===== src/rtl/dmem_arbiter.sv =====
// dmem_arbiter: round-robin N-requester front end for the single-port data memory.
// One access in flight; illegal addresses are answered with an error and never reach memory.
module dmem_arbiter #(
  parameter int NUM_REQ     = 2,
  parameter int XLEN        = 32,
  parameter int DMEM_BYTES  = 4096,
  parameter int MEM_LATENCY = 1
) (
  input  logic                      clk_i,
  input  logic                      rst_i,
  input  logic [NUM_REQ-1:0]        req_valid_i,
  output logic [NUM_REQ-1:0]        req_ready_o,
  input  logic [NUM_REQ-1:0]        req_we_i,
  input  logic [NUM_REQ*XLEN-1:0]   req_addr_i,
  input  logic [NUM_REQ*XLEN-1:0]   req_wdata_i,
  input  logic [NUM_REQ*XLEN/8-1:0] req_be_i,
  output logic [NUM_REQ-1:0]        rsp_valid_o,
  output logic                      rsp_err_o,
  output logic [XLEN-1:0]           rsp_rdata_o,
  output logic                      mem_en_o,
  output logic                      mem_we_o,
  output logic [XLEN-1:0]           mem_addr_o,
  output logic [XLEN-1:0]           mem_wdata_o,
  output logic [XLEN/8-1:0]         mem_be_o,
  input  logic [XLEN-1:0]           mem_rdata_i
);
  localparam int IW = NUM_REQ > 1 ? $clog2(NUM_REQ) : 1;
  localparam int CW = $clog2(MEM_LATENCY + 1);
  localparam int BW = XLEN / 8;
  typedef enum logic [1:0] {IDLE, BUSY, ERR} state_t;
  state_t state_q;
  logic [IW-1:0] rr_q, owner_q, g;
  logic [IW:0] idx;
  logic [CW-1:0] cnt_q;
  logic we_q, hit, legal, accept, done;
  logic [XLEN-1:0] addr_g;
  // Scan offsets high to low so the smallest offset from rr_q wins.
  always_comb begin
    g = rr_q;
    hit = 1'b0;
    idx = '0;
    for (int k = NUM_REQ - 1; k >= 0; k--) begin
      idx = {1'b0, rr_q} + (IW+1)'(k);
      idx = idx >= (IW+1)'(NUM_REQ) ? idx - (IW+1)'(NUM_REQ) : idx;
      if (req_valid_i[idx[IW-1:0]]) begin
        g = idx[IW-1:0];
        hit = 1'b1;
      end
    end
  end
  assign addr_g = req_addr_i[XLEN*g +: XLEN];
  assign legal  = addr_g < XLEN'(DMEM_BYTES) && addr_g[1:0] == 2'b00;
  assign accept = !rst_i && state_q == IDLE && hit;
  assign done   = !rst_i && (state_q == ERR || (state_q == BUSY && cnt_q == CW'(1)));
  always_comb begin
    req_ready_o = accept ? NUM_REQ'(1) << g : '0;
    mem_en_o    = accept && legal;
    mem_we_o    = mem_en_o && req_we_i[g];
    mem_addr_o  = mem_en_o ? addr_g : '0;
    mem_wdata_o = mem_en_o ? req_wdata_i[XLEN*g +: XLEN] : '0;
    mem_be_o    = mem_en_o ? req_be_i[BW*g +: BW] : '0;
    rsp_valid_o = done ? NUM_REQ'(1) << owner_q : '0;
    rsp_err_o   = done && state_q == ERR;
    rsp_rdata_o = done && state_q == BUSY && !we_q ? mem_rdata_i : '0;
  end
  always_ff @(posedge clk_i or posedge rst_i) begin
    if (rst_i) begin
      state_q <= IDLE;
      rr_q    <= '0;
      owner_q <= '0;
      cnt_q   <= '0;
      we_q    <= 1'b0;
    end else if (accept) begin
      state_q <= legal ? BUSY : ERR;
      rr_q    <= g == IW'(NUM_REQ - 1) ? '0 : g + 1'b1;
      owner_q <= g;
      cnt_q   <= CW'(MEM_LATENCY);
      we_q    <= req_we_i[g];
    end else if (state_q == BUSY) begin
      cnt_q <= cnt_q - 1'b1;
      if (cnt_q == CW'(1)) state_q <= IDLE;
    end else if (state_q == ERR) begin
      state_q <= IDLE;
    end
  end
endmodule


===== config.mk =====
export PLATFORM = ihp-sg13g2
export DESIGN_NAME = dmem_arbiter
export DESIGN_NICKNAME = d
export VERILOG_FILES = /design/src/rtl/dmem_arbiter.sv
export SDC_FILE = /design/constraint.sdc
export NUM_CORES = 1
export LEC_CHECK = 0
export BUFFER_PORTS_ARGS = -buffer_cell sg13g2_buf_2
export CORE_UTILIZATION = 30
export DETAILED_ROUTE_END_ITERATION = 10
export HOLD_SLACK_MARGIN = 0.05
export PLACE_DENSITY_LB_ADDON = 0.1
export SETUP_SLACK_MARGIN = 0.05
export SLEW_MARGIN = 20
export SYNTH_ARGS = -nofsm -noshare
export SYNTH_HDL_FRONTEND = slang
export SYNTH_SLANG_ARGS = --single-unit

===== constraint.sdc =====
create_clock -name clk_i -period 2.1 [get_ports clk_i]
set_input_delay 0.525 -clock clk_i [delete_from_list [all_inputs] [get_ports clk_i]]
set_output_delay 0.525 -clock clk_i [all_outputs]
set_load 0.01 [all_outputs]

==> results.json, run 1 <==
{
  "status": "complete, no violations",
  "dp_slack_ns": -0.114,
  "ant_nets": 0,
  "nNetsFinal": 725,
  "wl_metal4_um": 586,
  "ys_seq_elements": 6,
  "power.total_mw": 0.548,
  "synth-main-ff-cell": "dfrbpq_1",
  "peakVddDrop_uv": 1170,
  "comb_power_share_pct": 54.1,
  "synth_comb_area_leader": "simple AND/OR/NAND/NOR gates",
  "vias": 2660,
  "metal2Wirelength_mm": 6.80,
  "setup_ws_ns": 0.0110,
  "cts_tree": "done",
  "syn_to_final_growth_pct": 116,
  "hold_viol_final": 0,
  "antenna_found_initial": 0,
  "drv_slew": 0,
  "ys_seq_area_share_pct": 11.8,
  "cp-end-kind": "output port",
  "viasPerCell": 4.85,
  "cp_max_fo": 6,
  "slew_headroom_pct": 92.4,
  "worstPathArrival_ns": 1.56,
  "grt_start_max_net_pins": 9,
  "totalWireLength_mm": 15.1,
  "rsz0062_at_grt": "true",
  "synthDistinctLibCells": 20,
  "final.min_clock_period_ns": 2.09,
  "clockPowerShare_pct": 14.4,
  "finalSetupViolCount": 0,
  "critPathBufInv": 4,
  "synth_simple_gate_area_share_pct": 52.3,
  "tap_cells": 0,
  "synth_cells": 272,
  "cp_cell_sequence": "buf_2, nor4_2, nand4_1, nor3_2, o21ai_1, buf_4, buf_2, a21oi_1, buf_2",
  "cpMaxStageDelayCell": "nand4_1",
  "hold_class": "reg2reg",
  "drv_fanout": 0,
  "antenna_cells": 0,
  "die_w_um": 126,
  "wl_metal3_mm": 7.73,
  "start_util_pct": 31.7,
  "synth_compound_area_share_pct": 21.7,
  "p_per_area_nw_per_um2": 101,
  "synth.area.mux_share_pct": 0,
  "finClkSkew_ns": 0.00109,
  "yosysWarnings": 1,
  "fin_util_pct": 68.5,
  "cts-hold-fix-buffers": 0,
  "cts_buffers": 3,
  "htreeDepth": 1,
  "cts.path.max_buffers": 2,
  "worst_pin_slew_ns": 0.190,
  "seqPwrFrac_pct": 31.6,
  "p_leak_nw": 195,
  "achievable-frequency_mhz": 479,
  "die-area_um2": 15900,
  "maxCapViolations": 0,
  "crit_top_cell": "buf_2",
  "swShare_pct": 33.8,
  "wl_per_cell_um": 27.5,
  "syn_avg_cell_area_um2": 9.19,
  "clk_pin_slew_ns": 0.03,
  "whs_ns": 0.305,
  "drt-initial-drc-count": 192,
  "design.core.area_um2": 7890,
  "critPathKind": "in2out",
  "intPower_mw": 0.362,
  "port_buffers": 258,
  "synth_xor_area_share_pct": 0,
  "netlist_area_um2": 2500,
  "die_h_um": 126,
  "grt_usage_pct": 11.5,
  "dpl.hpwl_mm": 13.0,
  "drcViolationCount": 0,
  "rows": 23,
  "first_global_vias": 2520,
  "dr.pass1.iters": 4,
  "grt_pass1_wl_mm": 19.6,
  "gr-total-overflow": 0,
  "cts.sinks": 6,
  "drive_gt1_share_pct": 57.4,
  "gp_congestion": 0.640,
  "p_switching_mw": 0.185,
  "start_kind": "input port",
  "critPathTopFamily": "simple AND/OR/NAND/NOR gates",
  "fin_setup_tns_ns": 0,
  "required_ns": 1.57,
  "io_pins": 281,
  "max_stage_delay_ns": 0.19,
  "min_period_over_period_pct": 99.5,
  "root_buffer": "buf_4",
  "clock_latency_ns": 0.16
}
==> metrics by stage <==
stage	std cells	area, um2
floorplan	293	2650
global placement	543	4950
detailed placement	543	4950
CTS	551	5170
global route	549	5410
finish	549	5410
==> metal layers <==
| metal | part of all wire, % | global-route usage [%] | vias up |
|---|---|---|---|
| Metal1 | - | - | 1401 |
| Metal2 | 45 | 25.4 | 1178 |
| Metal3 | 51 | 20.4 | 81 |
| Metal4 | 3.9 | 0.629 | 0 |
| Metal5 | 0 | 0 | - |
==> worst paths after layout <==
path                                      from  slack (ns)             to  depth (start not counted)
worst min register to register         owner_q        0.30        owner_q                          2
max in group asynchronous                rst_i        1.34     state_q[0]                          2
worst min-delay path                   owner_q        0.30        owner_q                          2
worst max register to register            rr_q        1.03     state_q[0]                          7
min in group asynchronous                rst_i        0.74           we_q                          2
worst max-delay path            req_addr_i[60]        0.01  mem_addr_o[5]                          9
==> Yosys cell counts (3+ instances only) <==
library cell	count	area (um2)
nor4_1	10	109
o21ai_1	4	36.3
dfrbpq_1	6	294
a21oi_1	49	445
nand2_1	97	704
buf_4	3	43.5
buf_1	37	269
and2_1	34	308
a21o_1	4	50.8
nor2_1	5	36.3
nor3_1	4	36.3
inv_1	7	38.1
==> registers in the layout, indices dropped and copies added (netlist names) <==
name,count
cnt_q,1
owner_q,1
rr_q,1
state_q,2
we_q,1
==> kinds of logic (layout without fill, tap and decap cells) <==
family                 after synthesis  after routing
buffers and inverters               47            303
DFF                                  6              6
and+or+nand+nor                    160            160
AOI/OAI and AO/OA                   58             58
other                                1             22
==> final cells by class <==
class / instances / area (um2)
clock buffer: 3 / 43.5
fill: 450 / 2480
inverter: 7 / 38.1
sequential: 6 / 294
tie: 22 / 160
timing repair buffer: 293 / 2770
multi-input combinational: 218 / 2100
==> power by group through the flow <==
stage,clock network (mW),registers [mW],logic [mW]
finish,0.0786,0.173,0.296
global route,0.0869,0.174,0.326
CTS,0.0813,0.173,0.272
detailed placement,0,0.174,0.265
global placement,0,0.174,0.259
floorplan,0,0.173,0.126
==> cells in the final DEF (no fill, tap or decap), drive strengths merged <==
cell / instances
buf: 296
nand2: 97
a21oi: 49
and2: 34
tielo: 22
nor4: 10
inv: 7
dfrbpq: 6
nor3: 6
nor2: 5
o21ai: 4
a21o: 4
nand2b: 2
nor2b: 2
nand4: 2
and3: 1
a22oi: 1
or2: 1
==> worst register-to-register path, stage delays in order (launching register included) <==
cell	delay, ns
dfrbpq_1	0.19
nand2b_1	0.10
a21oi_1	0.13
nor3_2	0.07
o21ai_1	0.15
buf_2	0.17
buf_1	0.10
nand2_1	0.04
==> repair_timing <==
item                                    in CTS  in global routing
setup buffers                                5                  1
endpoints found under the setup margin      46                 48
gates resized for setup                     19                 36
pin swaps                                    5                  1
(Power assumes the default switching activity.)
==> inputs of run 2 (changes only) <==
--- a/config.mk
+++ b/config.mk
@@ -5,10 +5,11 @@
 export SDC_FILE = /design/constraint.sdc
 export NUM_CORES = 1
 export LEC_CHECK = 0
-export BUFFER_PORTS_ARGS = -buffer_cell sg13g2_buf_2
-export CORE_UTILIZATION = 30
+export CORE_UTILIZATION = 50
 export DETAILED_ROUTE_END_ITERATION = 10
+export DONT_BUFFER_PORTS = 1
 export HOLD_SLACK_MARGIN = 0.05
+export MAX_ROUTING_LAYER = Metal4
 export PLACE_DENSITY_LB_ADDON = 0.1
 export SETUP_SLACK_MARGIN = 0.05
 export SLEW_MARGIN = 20
==> results.json, run 2 (same netlist as run 1, synthesis figures left out) <==
{
  "antenna_found_initial": 0,
  "final_cells": 286,
  "cts.sinks": 6,
  "cts-hold-fix-buffers": 0,
  "clock_latency_ns": 0.16,
  "grt_start_max_net_pins": 9,
  "critPathTopFamily": "buffers and inverters",
  "io_pins": 281,
  "cts_tree": "done",
  "viasPerCell": 6.19,
  "rows": 18,
  "finClkSkew_ns": 0.000576,
  "dr.pass1.iters": 4,
  "p_switching_mw": 0.153,
  "final_cell_mix": "nand2_1, a21oi_2, and2_1",
  "die_h_um": 106,
  "cpMaxStageDelayCell": "a21oi_1",
  "start_kind": "input port",
  "cts.path.max_buffers": 2,
  "fin_setup_tns_ns": 0,
  "layout_commonest_cell": "nand2_1",
  "final_area_um2": 2910,
  "cp-end-kind": "output port",
  "final.fill_count": 291,
  "slew_headroom_pct": 91.7,
  "place_inst": 281,
  "cp_cell_sequence": "nand2b_1, a21oi_1, buf_1, buf_1, nand2_1, a21oi_2",
  "p_per_area_nw_per_um2": 145,
  "design.core.area_um2": 4770,
  "htreeDepth": 1,
  "start_util_pct": 52.4,
  "comb_power_share_pct": 40.4,
  "drv_fanout": 0,
  "p_leak_nw": 124,
  "top_register": "state_q",
  "clk_pin_slew_ns": 0.03,
  "die-area_um2": 11200,
  "swShare_pct": 36.1,
  "dpl.hpwl_mm": 9.43,
  "ant_nets": 0,
  "fin_util_pct": 61.0,
  "drive_gt1_share_pct": 18.9,
  "tap_cells": 0,
  "dp_slack_ns": 0.0229,
  "maxCapViolations": 0,
  "finalSetupViolCount": 0,
  "die_w_um": 106,
  "cts_buffers": 3,
  "drt-initial-drc-count": 90,
  "first_global_vias": 1637,
  "drv_slew": 0,
  "nNetsFinal": 462,
  "setup_ws_ns": 0.148,
  "place_area_um2": 2600,
  "power.total_mw": 0.423,
  "status": "complete, no violations",
  "peakVddDrop_uv": 1920,
  "rsz0062_at_grt": "false",
  "largest_reg_flops": 2,
  "multiInputGateArea_um2": 2070,
  "drcViolationCount": 0,
  "worstPathArrival_ns": 1.43,
  "syn_to_final_growth_pct": 16.4,
  "hold_class": "reg2reg",
  "hold_viol_final": 0,
  "vias": 1771,
  "crit_top_cell": "buf_1",
  "max_stage_delay_ns": 0.20,
  "root_buffer": "buf_4",
  "min_period_over_period_pct": 93.0,
  "antenna_cells": 0,
  "seqPwrFrac_pct": 41.0,
  "port_buffers": 0,
  "whs_ns": 0.311,
  "grt_pass1_wl_mm": 13.3,
  "cp_max_fo": 8,
  "critPathKind": "in2out",
  "regArea_um2": 294,
  "required_ns": 1.57,
  "achievable-frequency_mhz": 512,
  "wl_per_cell_um": 37.9,
  "critPathBufInv": 2,
  "worst_pin_slew_ns": 0.209,
  "clockPowerShare_pct": 18.6,
  "final.min_clock_period_ns": 1.95,
  "gr-total-overflow": 0,
  "gp_congestion": 0.919,
  "intPower_mw": 0.270,
  "totalWireLength_mm": 10.8,
  "grt_usage_pct": 15.5
}
[run 2: worst paths after layout]
check / start / to / slack (ns) / cells after the start
worst max-delay path: req_valid_i[0] / mem_wdata_o[2] / 0.15 / 6
worst min-delay path: owner_q / owner_q / 0.31 / 2
worst max register to register: rr_q / state_q[0] / 1.04 / 6
worst min register to register: owner_q / owner_q / 0.31 / 2
max in group asynchronous: rst_i / state_q[1] / 1.44 / 1
min in group asynchronous: rst_i / we_q / 0.64 / 1
[run 2: routing by layer]
| layer | track usage (%) | up-vias | wire length (um) |
|---|---|---|---|
| Metal3 | 19.1 | 76 | 5230 |
| Metal4 | 0 | 0 | 321 |
| Metal5 | - | - | 0 |
| Metal2 | 26.1 | 820 | 5280 |
| Metal1 | - | 875 | - |
[run 2: layout make-up]
type,instances,area share (%)
flip-flops and latches,6,10.1
inverters,7,1.31
multi-input cells,218,71.3
repair buffers,30,10.3
clock buffers,3,1.50
tie cells,22,5.49
[run 2: what timing repair did]
action                                  in CTS  in global routing
endpoints found under the setup margin      19                 44
pin swaps                                    0                  3
gates resized for setup                      3                 45
setup buffers                                0                  2
[run 2: power by group through the flow]
| stage | combinational (mW) | clock (mW) | sequential [mW] |
|---|---|---|---|
| global placement | 0.145 | 0 | 0.174 |
| floorplan | 0.126 | 0 | 0.173 |
| detailed placement | 0.147 | 0 | 0.174 |
| CTS | 0.149 | 0.0809 | 0.173 |
| finish | 0.171 | 0.0787 | 0.173 |
| global route | 0.191 | 0.0862 | 0.174 |
[run 2: tightest hold or removal path: cells and delay by family, from the launching register on]
kind                   cells  cell delay [ns]
DFF                        1             0.18
AOI/OAI and AO/OA          1             0.05
buffers and inverters      1             0.04
==> inputs of run 3 (changes only) <==
--- a/config.mk
+++ b/config.mk
@@ -6,6 +6,7 @@
 export NUM_CORES = 1
 export LEC_CHECK = 0
 export CORE_UTILIZATION = 50
+export CTS_BUF_LIST = sg13g2_buf_16
 export DETAILED_ROUTE_END_ITERATION = 10
 export DONT_BUFFER_PORTS = 1
 export HOLD_SLACK_MARGIN = 0.05
==> results.json, run 3 (same netlist as run 1, synthesis figures left out) <==
{
  "gp_congestion": 0.919,
  "peakVddDrop_uv": 1910,
  "port_buffers": 0,
  "place_area_um2": 2600,
  "grt_use_metal4_pct": 0,
  "die_h_um": 106,
  "seqPwrFrac_pct": 29.2,
  "critPathKind": "in2out",
  "fin_setup_tns_ns": 0,
  "grt_usage_pct": 15.6,
  "critPathBufInv": 2,
  "rsz0062_at_grt": "false",
  "cts.path.max_buffers": 2,
  "largest_reg_flops": 2,
  "achievable-frequency_mhz": 514,
  "drv_slew": 0,
  "required_ns": 1.57,
  "clock_latency_ns": 0.12,
  "layout_commonest_cell": "nand2_1",
  "syn_to_final_growth_pct": 19.8,
  "wl_per_cell_um": 37.9,
  "finalSetupViolCount": 0,
  "finClkSkew_ns": 0.000424,
  "hold_class": "reg2reg",
  "dr.pass1.iters": 4,
  "grt_pass1_wl_mm": 13.4,
  "design.core.area_um2": 4770,
  "worst_pin_slew_ns": 0.206,
  "p_leak_nw": 123,
  "cp-end-kind": "output port",
  "vias": 1761,
  "critPathTopFamily": "buffers and inverters",
  "busiest_layer": "Metal2",
  "cpMaxStageDelayCell": "a21oi_1",
  "htreeDepth": 1,
  "start_util_pct": 52.4,
  "gr-total-overflow": 0,
  "intPower_mw": 0.425,
  "cp_max_fo": 8,
  "antenna_cells": 0,
  "drt-initial-drc-count": 109,
  "crit_top_cell": "buf_1",
  "final.min_clock_period_ns": 1.95,
  "nNetsFinal": 461,
  "swShare_pct": 28.5,
  "grt_start_max_net_pins": 9,
  "totalWireLength_mm": 10.8,
  "slew_headroom_pct": 91.8,
  "tap_cells": 0,
  "start_kind": "input port",
  "rows": 18,
  "p_per_area_nw_per_um2": 199,
  "final_cell_mix": "nand2_1, a21oi_2, and2_1",
  "first_global_vias": 1639,
  "reg2reg_slack_ns": 1.05,
  "die_w_um": 106,
  "final_cells": 285,
  "drive_gt1_share_pct": 18.9,
  "final_area_um2": 3000,
  "cts_buffers": 3,
  "metal2_usage_pct": 26.6,
  "drcViolationCount": 0,
  "p_switching_mw": 0.169,
  "cts.sinks": 6,
  "max_stage_delay_ns": 0.20,
  "root_buffer": "buf_16",
  "use_metal3_pct": 19.1,
  "final.fill_count": 282,
  "ant_nets": 0,
  "hold_viol_final": 0,
  "viasPerCell": 6.18,
  "cts-hold-fix-buffers": 0,
  "antenna_found_initial": 0,
  "dpl.hpwl_mm": 9.43,
  "cp_cell_sequence": "nand2b_1, a21oi_1, buf_1, buf_1, nand2_1, a21oi_2",
  "place_inst": 281,
  "worstPathArrival_ns": 1.42,
  "cts_tree": "done",
  "drv_fanout": 0,
  "fin_util_pct": 62.8,
  "clk_pin_slew_ns": 0.02,
  "die-area_um2": 11200,
  "comb_power_share_pct": 28.6,
  "top_register": "state_q",
  "status": "complete, no violations",
  "min_period_over_period_pct": 92.7,
  "io_pins": 281,
  "maxCapViolations": 0,
  "clockPowerShare_pct": 42.2
}
run 3: cell types whose count changed in the layout (fill, tap and decap cells not counted), sizes merged:
cell / before / now
buf: 33 / 32
run 3: final cells by class:
class | instances | area, um2 | share of cell area (%)
tie | 22 | 160 | 5.33
inverter | 7 | 38.1 | 1.27
clock buffer | 3 | 136 | 4.54
sequential | 6 | 294 | 9.81
timing repair buffer | 29 | 294 | 9.81
multi-input combinational | 218 | 2070 | 69.2
run 3: stage by stage:
stage	hold slack, ns	worst slack, ns	power (mW)
floorplan	0.278	0.220	0.299
global placement	0.293	0.0208	0.319
detailed placement	0.296	0.0229	0.321
CTS	0.302	0.0203	0.575
global route	0.330	0.0488	0.625
finish	0.306	0.154	0.595
run 3: repair_timing:
action | 4_1_cts | 5_1_grt
setup buffers | 0 | 1
gates cloned | 0 | 0
endpoints found under the setup margin | 19 | 44
pin swaps | 0 | 3
gates resized for setup | 3 | 45
run 3: metal layers:
| metal | vias to the layer above | wire length, um |
|---|---|---|
| Metal4 | 0 | 494 |
| Metal2 | 798 | 5110 |
| Metal5 | - | 0 |
| Metal1 | 872 | - |
| Metal3 | 91 | 5200 |
run 3: power by group through the flow:
stage          clock, mW  combinational (mW)  sequential (mW)
2_1_floorplan          0               0.126            0.173
3_3_place_gp           0               0.145            0.174
3_5_place_dp           0               0.147            0.174
4_1_cts            0.253               0.149            0.173
5_1_grt            0.259               0.191            0.175
6_report           0.251               0.170            0.174
run 3: worst min-delay path, cell delays in order, from the launching register on:
cell and delay (ns):
dfrbpq_1 0.17, inv_1 0.04, a21oi_1 0.05
run 3: final timing paths:
check | cells after the start | to | from
min reg2reg | 2 | owner_q | owner_q
min in group asynchronous | 1 | we_q | rst_i
max in group asynchronous | 1 | state_q[1] | rst_i
max reg2reg | 6 | state_q[0] | rr_q
min | 2 | owner_q | owner_q
max | 6 | mem_wdata_o[5] | req_valid_i[0]
